--- config.mk ---
export PLATFORM = ihp-sg13g2
export DESIGN_NAME = vector_register_file_flat
export DESIGN_NICKNAME = d
export VERILOG_FILES = /design/src/rtl/vector_register_file_if.sv /design/src/rtl/vector_register_file.sv /design/src/flat_wrapper.sv
export SDC_FILE = /design/constraint.sdc
export NUM_CORES = 1
export LEC_CHECK = 0
export BUFFER_PORTS_ARGS = -buffer_cell sg13g2_buf_2
export CAP_MARGIN = 20
export CORE_MARGIN = 24
export CORE_UTILIZATION = 51
export CTS_CLUSTER_DIAMETER = 80
export DETAILED_ROUTE_END_ITERATION = 12
export PLACE_DENSITY = 0.78
export REMOVE_ABC_BUFFERS = 1
export SYNTH_ARGS = -nofsm -noshare
export SYNTH_HDL_FRONTEND = slang
export SYNTH_SLANG_ARGS = --single-unit
--- constraint.sdc ---
create_clock -name clk -period 1.6 [get_ports clk]
set_clock_uncertainty 0.15 [all_clocks]
set_input_delay 0.16 -clock clk [delete_from_list [all_inputs] [get_ports clk]]
set_output_delay 0.16 -clock clk [all_outputs]
set_load 0.02 [all_outputs]
--- src/rtl/vector_register_file_if.sv ---
`default_nettype none
// ============================================================================
//  Module   : vector_register_file_if
//  Purpose  : Write, read, scoreboard and clear signals of the SIMD vector
//             register file, bundled with master/slave views.
//  Revision : 1.0 - initial release
// ============================================================================
interface vector_register_file_if #(
    parameter int LANE_W   = 8,
    parameter int LANES    = 4,
    parameter int SEL_BITS = 3
);
    logic                      wrEn;
    logic [SEL_BITS-1:0]       wrSel;
    logic [LANES-1:0]          wrMask;
    logic                      wrBroadcast;
    logic [LANES*LANE_W-1:0]   dataIn;
    logic [SEL_BITS-1:0]       rSel1;
    logic [SEL_BITS-1:0]       rSel2;
    logic [LANES*LANE_W-1:0]   reg1Out;
    logic [LANES*LANE_W-1:0]   reg2Out;
    logic                      resvEn;
    logic [SEL_BITS-1:0]       resvSel;
    logic                      busy1;
    logic                      busy2;
    logic                      resvErr;
    logic                      clrReq;
    logic                      clrBusy;

    // Datapath master (issue logic) drives requests and selects
    modport master (
        output wrEn, wrSel, wrMask, wrBroadcast, dataIn,
        output rSel1, rSel2, resvEn, resvSel, clrReq,
        input  reg1Out, reg2Out, busy1, busy2, resvErr, clrBusy
    );

    // Register file side
    modport slave (
        input  wrEn, wrSel, wrMask, wrBroadcast, dataIn,
        input  rSel1, rSel2, resvEn, resvSel, clrReq,
        output reg1Out, reg2Out, busy1, busy2, resvErr, clrBusy
    );
endinterface
`default_nettype wire

--- src/rtl/vector_register_file.sv ---
`default_nettype none
// ============================================================================
//  Module   : vector_register_file
//  Purpose  : SIMD vector register file with two bypassed combinational read
//             ports, masked/broadcast write port, pending-write scoreboard
//             and a one-register-per-cycle sequential clear engine.
//  Revision : 1.0 - initial release
// ============================================================================
module vector_register_file #(
    parameter int LANE_W   = 8,
    parameter int LANES    = 4,
    parameter int REGS     = 8,
    parameter int SEL_BITS = 3
) (
    input  wire logic               clk,
    input  wire logic               rst,    // asynchronous, active-low
    vector_register_file_if.slave   bus
);
    localparam int                  c_DW    = LANES * LANE_W;
    localparam logic [SEL_BITS:0]   c_NREGS = (SEL_BITS + 1)'(REGS);

    typedef enum logic [0:0] {
        ST_IDLE  = 1'b0,
        ST_CLEAR = 1'b1
    } state_t;

    state_t                 r_state;
    state_t                 w_state_nxt;
    logic [SEL_BITS-1:0]    r_clrIdx;
    logic [c_DW-1:0]        r_regs [REGS];
    logic [REGS-1:0]        r_pending;
    logic                   r_resvErr;

    logic [c_DW-1:0]        w_wdata;
    logic                   w_idle;
    logic                   w_wrValid;
    logic                   w_fullMask;
    logic                   w_resvValid;
    logic                   w_bypassEn;
    logic                   w_lastIdx;

    function automatic logic in_range(input logic [SEL_BITS-1:0] sel);
        return ({1'b0, sel} < c_NREGS);
    endfunction

    // Storage view of one register with the same-cycle write merged per lane;
    // everything reads as zero while reset is held.
    function automatic logic [c_DW-1:0] read_port(input logic [SEL_BITS-1:0] sel);
        logic [c_DW-1:0] v;
        v = '0;
        if (rst && in_range(sel)) begin
            v = r_regs[sel];
            for (int i = 0; i < LANES; i++) begin
                if (w_bypassEn && (bus.wrSel == sel) && bus.wrMask[i])
                    v[i*LANE_W +: LANE_W] = w_wdata[i*LANE_W +: LANE_W];
            end
        end
        return v;
    endfunction

    // A full write to the register being read hides its pending bit, unless
    // the same register is re-reserved in this cycle.
    function automatic logic busy_port(input logic [SEL_BITS-1:0] sel);
        logic clearing;
        clearing = w_wrValid && w_fullMask && (bus.wrSel == sel) &&
                   !(w_resvValid && (bus.resvSel == sel));
        return rst && in_range(sel) && r_pending[sel] && !clearing;
    endfunction

    // Write data selection, request qualification and read ports
    always_comb begin
        w_wdata = '0;
        for (int i = 0; i < LANES; i++) begin
            w_wdata[i*LANE_W +: LANE_W] = bus.wrBroadcast ? bus.dataIn[LANE_W-1:0]
                                                          : bus.dataIn[i*LANE_W +: LANE_W];
        end
        w_idle      = (r_state == ST_IDLE);
        w_wrValid   = bus.wrEn && in_range(bus.wrSel) && w_idle;
        w_fullMask  = &bus.wrMask;
        w_resvValid = bus.resvEn && in_range(bus.resvSel) && w_idle;
        w_bypassEn  = w_wrValid && rst;
        w_lastIdx   = ({1'b0, r_clrIdx} == (c_NREGS - 1'b1));
        bus.reg1Out = read_port(bus.rSel1);
        bus.reg2Out = read_port(bus.rSel2);
        bus.busy1   = busy_port(bus.rSel1);
        bus.busy2   = busy_port(bus.rSel2);
        bus.resvErr = r_resvErr;
        bus.clrBusy = (r_state == ST_CLEAR);
    end

    // Clear engine state register
    always_ff @(posedge clk or negedge rst) begin
        if (!rst) r_state <= ST_IDLE;
        else      r_state <= w_state_nxt;
    end

    // Clear engine next-state: one register per cycle, exit after the last
    always_comb begin
        w_state_nxt = r_state;
        case (r_state)
            ST_IDLE:  if (bus.clrReq) w_state_nxt = ST_CLEAR;
            ST_CLEAR: if (w_lastIdx)  w_state_nxt = ST_IDLE;
            default:  w_state_nxt = ST_IDLE;
        endcase
    end

    // Clear index: restart on request, advance while clearing
    always_ff @(posedge clk or negedge rst) begin
        if (!rst)                       r_clrIdx <= '0;
        else if (w_idle && bus.clrReq)  r_clrIdx <= '0;
        else if (!w_idle)               r_clrIdx <= r_clrIdx + 1'b1;
    end

    // Register storage: clear engine has priority, else masked lane writes
    always_ff @(posedge clk or negedge rst) begin
        if (!rst) begin
            for (int r = 0; r < REGS; r++) r_regs[r] <= '0;
        end else if (!w_idle) begin
            r_regs[r_clrIdx] <= '0;
        end else if (w_wrValid) begin
            for (int i = 0; i < LANES; i++) begin
                if (bus.wrMask[i])
                    r_regs[bus.wrSel][i*LANE_W +: LANE_W] <= w_wdata[i*LANE_W +: LANE_W];
            end
        end
    end

    // Scoreboard: reservation is applied last so it wins over a full write
    always_ff @(posedge clk or negedge rst) begin
        if (!rst) begin
            r_pending <= '0;
        end else if (!w_idle) begin
            r_pending[r_clrIdx] <= 1'b0;
        end else begin
            if (w_wrValid && w_fullMask) r_pending[bus.wrSel]   <= 1'b0;
            if (w_resvValid)             r_pending[bus.resvSel] <= 1'b1;
        end
    end

    // Double-reservation error pulse
    always_ff @(posedge clk or negedge rst) begin
        if (!rst) r_resvErr <= 1'b0;
        else      r_resvErr <= w_resvValid && r_pending[bus.resvSel];
    end
endmodule
`default_nettype wire

--- src/flat_wrapper.sv ---
// flat-port wrapper written by rule: the top's interface ports become plain ports
module vector_register_file_flat 
#(
    parameter int LANE_W   = 8,
    parameter int LANES    = 4,
    parameter int REGS     = 8,
    parameter int SEL_BITS = 3
)
  (clk, rst, bus_wrEn, bus_wrSel, bus_wrMask, bus_wrBroadcast, bus_dataIn, bus_rSel1, bus_rSel2, bus_resvEn, bus_resvSel, bus_clrReq, bus_reg1Out, bus_reg2Out, bus_busy1, bus_busy2, bus_resvErr, bus_clrBusy);
  vector_register_file_if #(.LANE_W(LANE_W), .LANES(LANES), .SEL_BITS(SEL_BITS)) bus_i ();
  input  wire logic clk;
  input  wire logic rst;
  input wire logic [$bits(bus_i.wrEn)-1:0] bus_wrEn;
  input wire logic [$bits(bus_i.wrSel)-1:0] bus_wrSel;
  input wire logic [$bits(bus_i.wrMask)-1:0] bus_wrMask;
  input wire logic [$bits(bus_i.wrBroadcast)-1:0] bus_wrBroadcast;
  input wire logic [$bits(bus_i.dataIn)-1:0] bus_dataIn;
  input wire logic [$bits(bus_i.rSel1)-1:0] bus_rSel1;
  input wire logic [$bits(bus_i.rSel2)-1:0] bus_rSel2;
  input wire logic [$bits(bus_i.resvEn)-1:0] bus_resvEn;
  input wire logic [$bits(bus_i.resvSel)-1:0] bus_resvSel;
  input wire logic [$bits(bus_i.clrReq)-1:0] bus_clrReq;
  output wire logic [$bits(bus_i.reg1Out)-1:0] bus_reg1Out;
  output wire logic [$bits(bus_i.reg2Out)-1:0] bus_reg2Out;
  output wire logic [$bits(bus_i.busy1)-1:0] bus_busy1;
  output wire logic [$bits(bus_i.busy2)-1:0] bus_busy2;
  output wire logic [$bits(bus_i.resvErr)-1:0] bus_resvErr;
  output wire logic [$bits(bus_i.clrBusy)-1:0] bus_clrBusy;
  assign bus_i.wrEn = bus_wrEn;
  assign bus_i.wrSel = bus_wrSel;
  assign bus_i.wrMask = bus_wrMask;
  assign bus_i.wrBroadcast = bus_wrBroadcast;
  assign bus_i.dataIn = bus_dataIn;
  assign bus_i.rSel1 = bus_rSel1;
  assign bus_i.rSel2 = bus_rSel2;
  assign bus_i.resvEn = bus_resvEn;
  assign bus_i.resvSel = bus_resvSel;
  assign bus_i.clrReq = bus_clrReq;
  assign bus_reg1Out = bus_i.reg1Out;
  assign bus_reg2Out = bus_i.reg2Out;
  assign bus_busy1 = bus_i.busy1;
  assign bus_busy2 = bus_i.busy2;
  assign bus_resvErr = bus_i.resvErr;
  assign bus_clrBusy = bus_i.clrBusy;
  vector_register_file #(.LANE_W(LANE_W), .LANES(LANES), .REGS(REGS), .SEL_BITS(SEL_BITS)) u_core (.clk(clk), .rst(rst), .bus(bus_i));
endmodule
== Word-level counts from Yosys, hierarchy flattened ==
Cells that the tools add are included.

* Add/subtract/negate cells: 1
* Multipliers: 0
* Bitwise logic cells: 12
* Equal/unequal tests: 5
* Shift operators: 0
* Magnitude comparators: 14
* Divide/modulo/power cells: 0
* Multiplexer cells: 66
* Reductions and logical operators: 38

{| class="wikitable"
|+ Operators by type and width
! cell !! count
|-
| 256-bit 2-to-1 mux || 12
|-
| 256-bit bitwise mux || 4
|-
| 32-bit demux with 3-bit select || 5
|-
| 256-bit bitwise AND || 1
|-
| 32-bit 2-to-1 mux || 8
|-
| 256-bit NOT || 1
|-
| 32-bit binary-select mux with 3-bit select || 2
|-
| 8-bit 2-to-1 mux || 16
|-
| 1-bit logical AND || 31
|-
| 24-bit 2-to-1 mux || 1
|-
| 3-bit by 4-bit < comparator with 1-bit output (second input constant) || 5
|-
| 8-bit bitwise AND || 2
|-
| 4-bit greater-or-equal comparator (second input constant) || 4
|-
| 16-bit 2-to-1 mux || 1
|-
| 3-bit NOT with 4-bit output || 4
|-
| 8-bit NOT || 2
|-
| 3-bit == test || 4
|-
| 1-bit binary-select mux with 3-bit select || 3
|-
| 1-bit demux with 3-bit select || 3
|-
| 3-bit by 1-bit greater-or-equal comparator with 1-bit output (second input constant) || 3
|-
| 4-bit by 1-bit < comparator with 1-bit output (second input constant) || 2
|-
| 1-bit 2-to-1 mux || 8
|-
| 8-bit OR || 1
|-
| 3-bit 2-to-1 mux || 2
|-
| 7 further kinds || 11
|}

* Input port bits: 54
* Memories kept: 0
* Word-level logic and storage cells: 148
* Bits in writable memories: 0
* Memory bits (read-only): 0
* Output and inout bits: 68
* Bits in latches: 0
* Bits in registers: 269

== Longest topological paths before layout ==
Gate-level depths: netlist of the first run.

* Word-level depth: 21
* Mapped depth: 9

== Least setup slack after synthesis of the first run ==
No wires, ideal clock.

* Path kind: reg2out
* Start: reg u_core.r_state, in the netlist u_core.bus.clrBusy
* End: out bus_reg1Out[19]
* Stages on the path, launching flop included: 8
* Data required time: 1.290 ns
* Data arrival time: 1.218 ns
* Buffers on the path: 3
* Path slack: 0.072 ns
* Cells stage by stage: dfrbpq_1 -> buf_8 -> nand3b_1 -> buf_2 -> nor4_2 -> buf_8 -> a221oi_1 -> nor3_1

* Longest elaborated chain between the ends: 7

{| class="wikitable"
|+ Ends and longest elaborated chain
! element !! RTL line !! RTL
|-
| start: declaration || vector_register_file.sv:27 || <nowiki>state_t r_state;</nowiki>
|-
| start signal: assignment || vector_register_file.sv:94 || <nowiki>else r_state <= w_state_nxt;</nowiki>
|-
| 1-bit NOT || vector_register_file.sv:77 || <nowiki>w_idle = (r_state == ST_IDLE);</nowiki>
|-
| 1-bit logical AND || vector_register_file.sv:78 || <nowiki>w_wrValid = bus.wrEn && in_range(bus.wrSel) && w_idle;</nowiki>
|-
| 1-bit logical AND || vector_register_file.sv:81 || <nowiki>w_bypassEn = w_wrValid && rst;</nowiki>
|-
| 1-bit logical AND (2 in series) || vector_register_file.sv:54 || <nowiki>if (w_bypassEn && (bus.wrSel == sel) && bus.wrMask[i])</nowiki>
|-
| 8-bit 2-to-1 mux || vector_register_file.sv:54 ||
|-
| 32-bit 2-to-1 mux || vector_register_file.sv:51 || <nowiki>if (rst && in_range(sel)) begin</nowiki>
|-
| end: declaration || flat_wrapper.sv:23 || <nowiki>output wire logic [$bits(bus_i.reg1Out)-1:0] bus_reg1Out;</nowiki>
|}

No other way between the ends.

== Final worst setup path of the first run ==
* Start: reg u_core.r_state, in the netlist u_core.bus.clrBusy
* End: out bus_reg1Out[22]

Same word-level chain as after synthesis.

==> flow_metrics.py, run 1 <==
metrics = {
    "setup_path": {
        "crit_chain": "nand3b_1 -> buf_2 -> or4_1 -> buf_8 -> nor3_2 -> nor3_1 -> buf_2",
        "crit_family": "simple AND/OR/NAND/NOR gates",
        "criticalPathCategory": "reg2out",
        "startpoint_type": "flop",
        "r2r_cells": 9,
        "crit_required_ns": 1.29,
        "cp_num_cells": 7,
        "worstPathMaxFanout": 8,
        "crit_top_cell": "buf_2",
        "crit_slowest_cell": "or4_1",
        "critPathArrivalTime_ns": 1.54,
        "crit_buf_inv": 3,
        "max_stage_delay_ns": 0.31,
        "worst_setup_path_end_kind": "output port",
    },
    "clocking": {
        "clk-insertion-delay-late_ns": 0.32,
        "numCtsBuffers": 43,
        "ctsLongestPathBuffers": 3,
        "cts_root_buf": "buf_8",
        "cts_max_level": 3,
        "clock-sinks": 269,
        "clk_pin_slew_worst_paths_ns": 0.03,
        "cts_tree": "built",
    },
    "place": {
        "numPortBuffers": 121,
        "hpwlAfterDp_um": 61470,
        "gp_congestion": 0.5112,
        "dp_cells": 2093,
        "place_area_mm2": 0.03396,
    },
    "logic_synthesis": {
        "synth-compound-area-share_pct": 14.56,
        "seq_area_frac_synth_pct": 42.09,
        "synth_cell_types": 36,
        "synthTopCellsByArea": "dfrbpq_1, mux4_1, o21ai_1",
        "synth_seq_cells": 269,
        "yosysTopAreaCell": "dfrbpq_1",
        "synth_ff_type": "dfrbpq_1",
        "synth_simple_gate_area_share_pct": 14.69,
        "synth.area.mux_share_pct": 17.63,
        "synth_comb_area_leader": "multiplexers",
        "synth_area_per_cell_um2": 16.95,
        "yosysMostFrequentCell": "o21ai_1",
        "synth_xor_area_share_pct": 0.6491,
        "syn_inst": 1847,
        "synth_top_area_share_pct": 42.09,
        "synthTopCellsByCount": "o21ai_1, dfrbpq_1, nand2_1",
        "ys_warn_count": 1,
        "syn_area_mm2": 0.03131,
    },
    "sta": {
        "rsz0062_at_grt": "true",
        "period_share_pct": 115.7,
        "hold_ws_ns": 0.03211,
        "fin_crit_ns": 1.851,
        "drv_fanout": 0,
        "fmax_ghz": 0.5403,
        "slew_headroom_pct": 87.37,
        "worstMarginPinSlew_ns": 0.3167,
        "hold_viol": 0,
        "final.setup.tns_ns": -13.00,
        "slew_viol_final": 0,
        "finalWorstSetupSlack_ns": -0.2508,
        "setup_violations": 66,
    },
    "run_status": {
        "run_status": "complete, but fails checks",
        "failed_checks": "negative setup slack",
    },
    "detailed_routing": {
        "first_iter_violations": 1390,
        "wirelength_um": 81990,
        "drc": 0,
        "drt-pass1-iter-count": 5,
        "vias": 15680,
        "ant_nets": 0,
        "post_drt_wl_per_cell_um": 37.91,
        "avgViaCountPerCell": 7.248,
    },
    "floorplanning": {
        "core_mm2": 0.05992,
        "start_util_pct": 52.25,
        "fp.dieArea_mm2": 0.08748,
        "io_pins": 122,
        "die_w_um": 295.8,
        "num_rows": 64,
        "num_tap_cells": 0,
        "die_h_um": 295.8,
    },
    "layout": {
        "layoutNonFillerInstCount": 2163,
        "drive_above_1_share_pct": 18.86,
        "syn_to_final_growth_pct": 17.51,
        "diodes": 0,
        "nets": 2211,
        "final_area_mm2": 0.03679,
    },
    "pwr": {
        "leakage_nw": 1726,
        "power.density_mw_per_mm2": 626.6,
        "peakVddDrop_uv": 9515,
    },
    "global_route": {
        "grt_use_total_pct": 11.85,
        "grt_pass1_vias": 15460,
        "antenna_found_initial": 0,
        "grt_max_degree": 9,
        "grt_overflow_total": 0,
        "grt_pass1_wl_um": 120400,
    },
    "flow_run": {
        "cap_violations": 0,
    },
    "min_path": {
        "min_path_cells": 4,
        "hold_class": "in2reg",
    },
}
[stage by stage]
| step | util, % | power [W] | setup slack, ns |
|---|---|---|---|
| floorplan | - | 0.01415 | -1.154 |
| global placement | 56.67 | 0.01648 | -0.1266 |
| detailed placement | 56.67 | 0.01667 | -0.1257 |
| CTS | 61.18 | 0.02285 | -0.2433 |
| global route | 61.40 | 0.02366 | -0.3587 |
| finish | 61.40 | 0.02305 | -0.2508 |
[final cells by class]
type / count / area [um^2]
fill: 2869 / 23130
multi-input combinational: 1168 / 15140
sequential: 269 / 13180
timing repair buffer: 495 / 5447
clock buffer: 49 / 2027
inverter: 180 / 985.2
clock inverter: 2 / 12.70
[metal layers]
| layer | routed length, um | up-vias | track usage (%) |
|---|---|---|---|
| Metal2 | 40630 | 7417 | 29.68 |
| Metal3 | 34820 | 865 | 18.06 |
| Metal4 | 6392 | 19 | 0.9491 |
| Metal1 | - | 7376 | - |
| Metal5 | 151 | - | 0 |
[logic make-up after synthesis]
logic type | count (synthesis)
simple gates | 523
compound gates | 472
buf+inv | 410
flops | 269
mux | 159
xor+xnor | 14
[state kept, by name (all words and copies together) (netlist names)]
signal / count
u_core.bus.clrBusy: 1
u_core.r_clrIdx: 3
u_core.r_pending: 8
u_core.r_regs: 256
u_core.bus.resvErr: 1
[cell usage in the layout (no fill, tap or decap), types with 17 or more instances in the layout]
master,count
o21ai_1,351
dfrbpq_1,269
nand2_1,226
buf_1,205
buf_2,183
inv_1,178
mux4_1,132
nand3_1,91
buf_8,62
a21oi_1,56
buf_16,48
nor2b_1,45
nor3_2,40
buf_4,36
mux2_1,27
a21o_1,24
nor2_1,22
and3_1,20
nor3_1,18
a21oi_2,17
[final timing paths]
path	startpoint	to	slack, ns
min in group asynchronous	rst	u_core.r_pending[1]	0.08
max in group asynchronous	rst	u_core.r_regs[38]	0.24
hold / removal	bus_dataIn[26]	u_core.r_regs[186]	0.03
hold reg to reg	u_core.r_regs[57]	u_core.r_regs[57]	0.15
setup reg to reg	u_core.bus.clrBusy	u_core.r_regs[246]	0.06
setup / recovery	u_core.bus.clrBusy	bus_reg1Out[22]	-0.25
[timing repair]
| item | in CTS | in global routing |
|---|---|---|
| resized for setup | 48 | 29 |
| hold endpoints to repair | 21 | 0 |
| pin swaps | 51 | 15 |
| setup buffers | 9 | 4 |
| setup endpoints to repair | 66 | 211 |
| hold buffers | 10 | 0 |
[where the power goes]
part,internal [W],switching [W],total (W)
clock network,0.00403,0.00211,0.00614
registers,0.0109,0.000681,0.0116
logic,0.00246,0.00284,0.00529
[worst reg2reg max path: cells and delay by family, from the launching register on]
| family | cells | stage delay, ns |
|---|---|---|
| and+or+nand+nor | 1 | 0.17 |
| AOI/OAI and AO/OA | 3 | 0.34 |
| buffers and inverters | 5 | 0.55 |
| DFF | 1 | 0.18 |
(Power assumes the default switching activity.)
==> run 2, diff against run 1 <==
CTS_BUF_LIST = sg13g2_buf_8   (was not set)
==> flow_metrics.py, run 2 (synthesis results as in run 1) <==
metrics = {
    "detailed_routing": {
        "drt-pass1-iter-count": 5,
        "vias": 15720,
        "drc": 0,
        "first_iter_violations": 1339,
        "highest_layer": "Metal5",
        "wirelength_um": 81070,
        "post_drt_wl_per_cell_um": 37.46,
        "ant_nets": 0,
        "metal4_length_um": 6116,
        "drt-metal2-wl_um": 40090,
        "avgViaCountPerCell": 7.265,
        "metal3WireLength_um": 34620,
    },
    "setup_path": {
        "max_stage_delay_ns": 0.21,
        "crit_chain": "nand3b_1 -> nor4_2 -> buf_2 -> buf_8 -> a221oi_1 -> nor3_1 -> buf_2",
        "worst_setup_path_end_kind": "output port",
        "crit_top_cell": "buf_2",
        "crit_required_ns": 1.29,
        "criticalPathCategory": "reg2out",
        "crit_slowest_cell": "nor4_2",
        "crit_path_start": "u_core.bus.clrBusy",
        "crit_family": "simple AND/OR/NAND/NOR gates",
        "critPathArrivalTime_ns": 1.52,
        "crit_buf_inv": 3,
        "startpoint_type": "flop",
        "worstPathMaxFanout": 8,
        "rr_startpoint": "u_core.bus.clrBusy",
    },
    "min_path": {
        "hold_class": "in2reg",
        "hp-start": "bus_dataIn[15]",
    },
    "sta": {
        "fin_crit_ns": 1.829,
        "setup_violations": 66,
        "fmax_ghz": 0.5467,
        "slew_viol_final": 0,
        "drv_fanout": 0,
        "worstMarginPinSlew_ns": 0.3271,
        "finalWorstSetupSlack_ns": -0.2291,
        "rsz0062_at_grt": "true",
        "slew_headroom_pct": 86.96,
        "hold_viol": 0,
        "period_share_pct": 114.3,
    },
    "pwr": {
        "peakVddDrop_uv": 6599,
        "p_int_w": 0.01563,
        "combinationalPowerShare_pct": 25.2,
        "power.density_mw_per_mm2": 582.1,
        "p_sw_w": 0.005283,
        "swShare_pct": 25.26,
        "seq_power_share_pct": 55.4,
        "leakage_nw": 1747,
        "clock_power_share_pct": 19.4,
    },
    "clocking": {
        "ctsLongestPathBuffers": 3,
        "clock-sinks": 269,
        "clk_pin_slew_worst_paths_ns": 0.04,
        "cts_max_level": 3,
        "numCtsBuffers": 43,
        "cts_tree": "built",
        "clk-insertion-delay-late_ns": 0.30,
        "cts_root_buf": "buf_8",
    },
    "place": {
        "hpwlAfterDp_um": 61470,
        "dp_cells": 2093,
        "numPortBuffers": 121,
        "gp_congestion": 0.5112,
    },
    "layout": {
        "layout_common_cells": "o21ai_1, dfrbpq_1, nand2_1",
        "syn_to_final_growth_pct": 14.77,
        "nets": 2212,
        "top_register": "u_core.r_regs",
        "layoutNonFillerInstCount": 2164,
        "diodes": 0,
        "final_common_cell": "o21ai_1",
        "drive_above_1_share_pct": 18.67,
        "utilization_pct": 59.97,
        "n_fill_cell": 2967,
        "top_regs": "u_core.r_regs (256), u_core.r_pending (8), u_core.r_clrIdx (3)",
        "largest_reg_flops": 256,
    },
    "floorplanning": {
        "num_tap_cells": 0,
        "start_util_pct": 52.25,
        "die_h_um": 295.8,
        "fp.dieArea_mm2": 0.08748,
        "die_w_um": 295.8,
        "num_rows": 64,
        "core_mm2": 0.05992,
        "io_pins": 122,
    },
    "run_status": {
        "run_status": "complete, but fails checks",
        "failed_checks": "negative setup slack",
    },
    "global_route": {
        "antenna_found_initial": 0,
        "grt_use_total_pct": 11.74,
        "grt_overflow_total": 0,
        "grt_pass1_wl_um": 119500,
        "grt_pass1_vias": 15390,
        "grt_max_degree": 9,
    },
    "flow_run": {
        "cap_violations": 0,
    },
}
## run 2: final timing paths
path | end | slack, ns | cells after the start
hold / removal | u_core.r_regs[15] | 0.03 | 3
max in group asynchronous | u_core.r_regs[159] | 0.20 | 6
setup reg to reg | u_core.r_regs[247] | 0.05 | 9
min in group asynchronous | u_core.r_pending[1] | 0.12 | 2
hold reg to reg | u_core.r_regs[24] | 0.15 | 2
setup / recovery | bus_reg1Out[17] | -0.23 | 7
## run 2: timing repair
action,CTS,global route
endpoints found under the hold margin,18,1
endpoints found under the setup margin,66,222
hold buffers,8,1
setup buffers,11,3
gates resized for setup,41,31
pin swaps,49,18
cloned,0,0
## run 2: cell type report
cell class	instances	area, um^2	share of cell area, %
multi-input cells	1168	15110	42.04
flip-flops and latches	269	13180	36.68
repair buffers	496	5492	15.29
clock buffers	49	1156	3.217
inverters	180	985.2	2.742
clock inverters	2	12.70	0.03535
## run 2: metal layers
metal | vias to the layer above | global-route usage [%]
Metal5 | - | 0
Metal2 | 7476 | 29.39
Metal1 | 7368 | -
Metal3 | 844 | 17.98
Metal4 | 34 | 0.8377
## run 2: per-stage QoR
stage / instance area, um^2 / setup WS [ns] / TNS [ns] / hold WS [ns] / total power (W)
floorplan: 29040 / -1.154 / -75.53 / 0.1070 / 0.01415
global placement: 33960 / -0.1266 / -1.023 / 0.1374 / 0.01648
detailed placement: 33960 / -0.1257 / -4.603 / 0.1437 / 0.01667
CTS: 35750 / -0.2261 / -11.48 / 0.0004227 / 0.02072
global route: 35930 / -0.3315 / -17.49 / 0.01394 / 0.02156
finish: 35930 / -0.2291 / -11.56 / 0.03420 / 0.02092
## run 2: tightest hold or removal path: stages
cell	delay [ns]
buf_2	0.06
a21oi_1	0.13
o21ai_1	0.08
## run 2: power groups by stage
stage	logic [W]	registers (W)	clock network (W)
2_1_floorplan	0.00267	0.0115	0
3_3_place_gp	0.00489	0.0116	0
3_5_place_dp	0.00501	0.0117	0
4_1_cts	0.00515	0.0116	0.00401
5_1_grt	0.00562	0.0117	0.00426
6_report	0.00527	0.0116	0.00405
==> run 3, diff against run 2 <==
CELL_PAD_IN_SITES_DETAIL_PLACEMENT = 0   (was not set)
CELL_PAD_IN_SITES_GLOBAL_PLACEMENT = 1   (was not set)
PLACE_DENSITY = 0.92   (was 0.78)
==> flow_metrics.py, run 3 (synthesis results as in run 1) <==
metrics = {
    "layout": {
        "nets": 2236,
        "drive_above_1_share_pct": 19.57,
        "diodes": 0,
        "largest_reg_flops": 256,
        "utilization_pct": 60.48,
        "multi_input_comb_area_mm2": 0.01511,
        "syn_to_final_growth_pct": 15.75,
        "final_common_cell": "o21ai_1",
        "regArea_mm2": 0.01318,
        "final_area_mm2": 0.03624,
        "n_fill_cell": 2964,
        "top_regs": "u_core.r_regs (256), u_core.r_pending (8), u_core.r_clrIdx (3)",
        "layout_common_cells": "o21ai_1, dfrbpq_1, nand2_1",
        "top_register": "u_core.r_regs",
    },
    "sta": {
        "finalWorstSetupSlack_ns": -0.2255,
        "slew_viol_final": 0,
        "hold_viol": 0,
        "rsz0062_at_grt": "true",
        "setup_violations": 66,
        "fmax_ghz": 0.5478,
        "slew_headroom_pct": 84.43,
        "worstMarginPinSlew_ns": 0.3903,
        "fin_crit_ns": 1.826,
        "drv_fanout": 0,
        "period_share_pct": 114.1,
    },
    "run_status": {
        "failed_checks": "negative setup slack",
        "run_status": "complete, but fails checks",
    },
    "global_route": {
        "grt_use_total_pct": 11.93,
        "grt_overflow_total": 0,
        "use_metal3_pct": 19.18,
        "use_metal4_pct": 0.9685,
        "grt.busiest_layer": "Metal2",
        "grt_pass1_wl_um": 120500,
        "grt_pass1_vias": 15290,
        "grt_max_degree": 9,
        "antenna_found_initial": 0,
        "use_metal2_pct": 28.58,
    },
    "floorplanning": {
        "start_util_pct": 52.25,
        "fp.dieArea_mm2": 0.08748,
        "core_mm2": 0.05992,
        "die_w_um": 295.8,
        "num_rows": 64,
        "io_pins": 122,
        "num_tap_cells": 0,
        "die_h_um": 295.8,
    },
    "flow_run": {
        "cap_violations": 0,
    },
    "detailed_routing": {
        "avgViaCountPerCell": 7.219,
        "vias": 15790,
        "drc": 0,
        "drt-pass1-iter-count": 5,
        "post_drt_wl_per_cell_um": 37.88,
        "ant_nets": 0,
        "wirelength_um": 82840,
        "first_iter_violations": 1334,
    },
    "place": {
        "hpwlAfterDp_um": 63500,
        "gp_congestion": 0.5366,
        "numPortBuffers": 121,
        "place_area_mm2": 0.03402,
    },
    "clocking": {
        "cts_root_buf": "buf_8",
        "clk_pin_slew_worst_paths_ns": 0.03,
        "cts_max_level": 3,
        "clock-sinks": 269,
        "numCtsBuffers": 43,
        "clk-insertion-delay-late_ns": 0.29,
        "cts_tree": "built",
        "ctsLongestPathBuffers": 3,
    },
    "setup_path": {
        "rr_endpoint": "u_core.r_regs[219]",
        "criticalPathCategory": "reg2out",
        "worst_setup_path_end_kind": "output port",
        "rr_startpoint": "u_core.bus.clrBusy",
        "startpoint_type": "flop",
        "worstPathMaxFanout": 8,
        "crit_required_ns": 1.29,
        "r2r_cells": 13,
        "r2r_setup_slack_ns": 0.01,
        "crit_path_start": "u_core.bus.clrBusy",
        "critPathArrivalTime_ns": 1.52,
        "endpoint": "bus_reg1Out[20]",
    },
    "pwr": {
        "combinationalPowerShare_pct": 25.4,
        "power.density_mw_per_mm2": 580.7,
        "p_sw_w": 0.005316,
        "leakage_nw": 1737,
        "clock_power_share_pct": 19.3,
        "seq_power_share_pct": 55.3,
        "swShare_pct": 25.26,
        "p_int_w": 0.01572,
        "peakVddDrop_uv": 18290,
    },
    "min_path": {
        "hold_class": "in2reg",
    },
}
run 3: worst min path at each step:
stage,start,end,cells past startpoint
floorplan,rst,u_core.bus.clrBusy,0
global placement,u_core.r_regs[91],u_core.r_regs[91],2
detailed placement,u_core.r_regs[90],u_core.r_regs[90],2
CTS,bus_dataIn[15],u_core.r_regs[15],3
global route,bus_dataIn[15],u_core.r_regs[15],3
finish,bus_resvSel[0],u_core.bus.resvErr,3
run 3: through the flow:
step	TNS [ns]	hold slack, ns	total power (W)	cells	worst slack (ns)
2_1_floorplan	-75.53	0.1070	0.01415	1617	-1.154
3_5_place_dp	-5.948	0.1445	0.01673	2110	-0.1648
5_1_grt	-16.73	0.008954	0.02167	2187	-0.3349
6_report	-8.835	0.02654	0.02104	2187	-0.2255
3_3_place_gp	-5.649	0.1358	0.01653	2110	-0.1626
4_1_cts	-10.04	0.006173	0.02073	2175	-0.2041
run 3: layout make-up:
cell class | instances | area share, %
Inverter | 180 | 2.719
Sequential cell | 269 | 36.36
Timing Repair Buffer | 520 | 15.96
Clock buffer | 50 | 3.254
Multi-Input combinational cell | 1168 | 41.71
run 3: worst max-delay path: stages (launching register included):
cell,delay (ns)
dfrbpq_1,0.17
nand3b_1,0.12
buf_2,0.11
nor4_2,0.12
buf_2,0.15
buf_16,0.09
buf_16,0.08
a221oi_1,0.14
nor3_2,0.12
buf_2,0.11
run 3: power by group through the flow:
stage | registers (W) | logic [W] | clock network [W]
6_report | 0.0116 | 0.00535 | 0.00406
5_1_grt | 0.0117 | 0.00568 | 0.00427
4_1_cts | 0.0116 | 0.00511 | 0.00402
3_3_place_gp | 0.0116 | 0.00491 | 0
3_5_place_dp | 0.0117 | 0.00503 | 0
2_1_floorplan | 0.0115 | 0.00267 | 0
run 3: what timing repair did:
| action | CTS | global route |
|---|---|---|
| hold buffers | 9 | 0 |
| endpoints found under the hold margin | 20 | 0 |
| gates resized for setup | 50 | 45 |
| setup buffers | 7 | 13 |
| pin swaps | 58 | 38 |
| setup endpoints to repair | 66 | 98 |
run 3: layer usage:
metal,wire (um),vias up
Metal1,-,7415
Metal2,38560,7486
Metal3,37060,869
Metal4,6987,19
Metal5,233,-
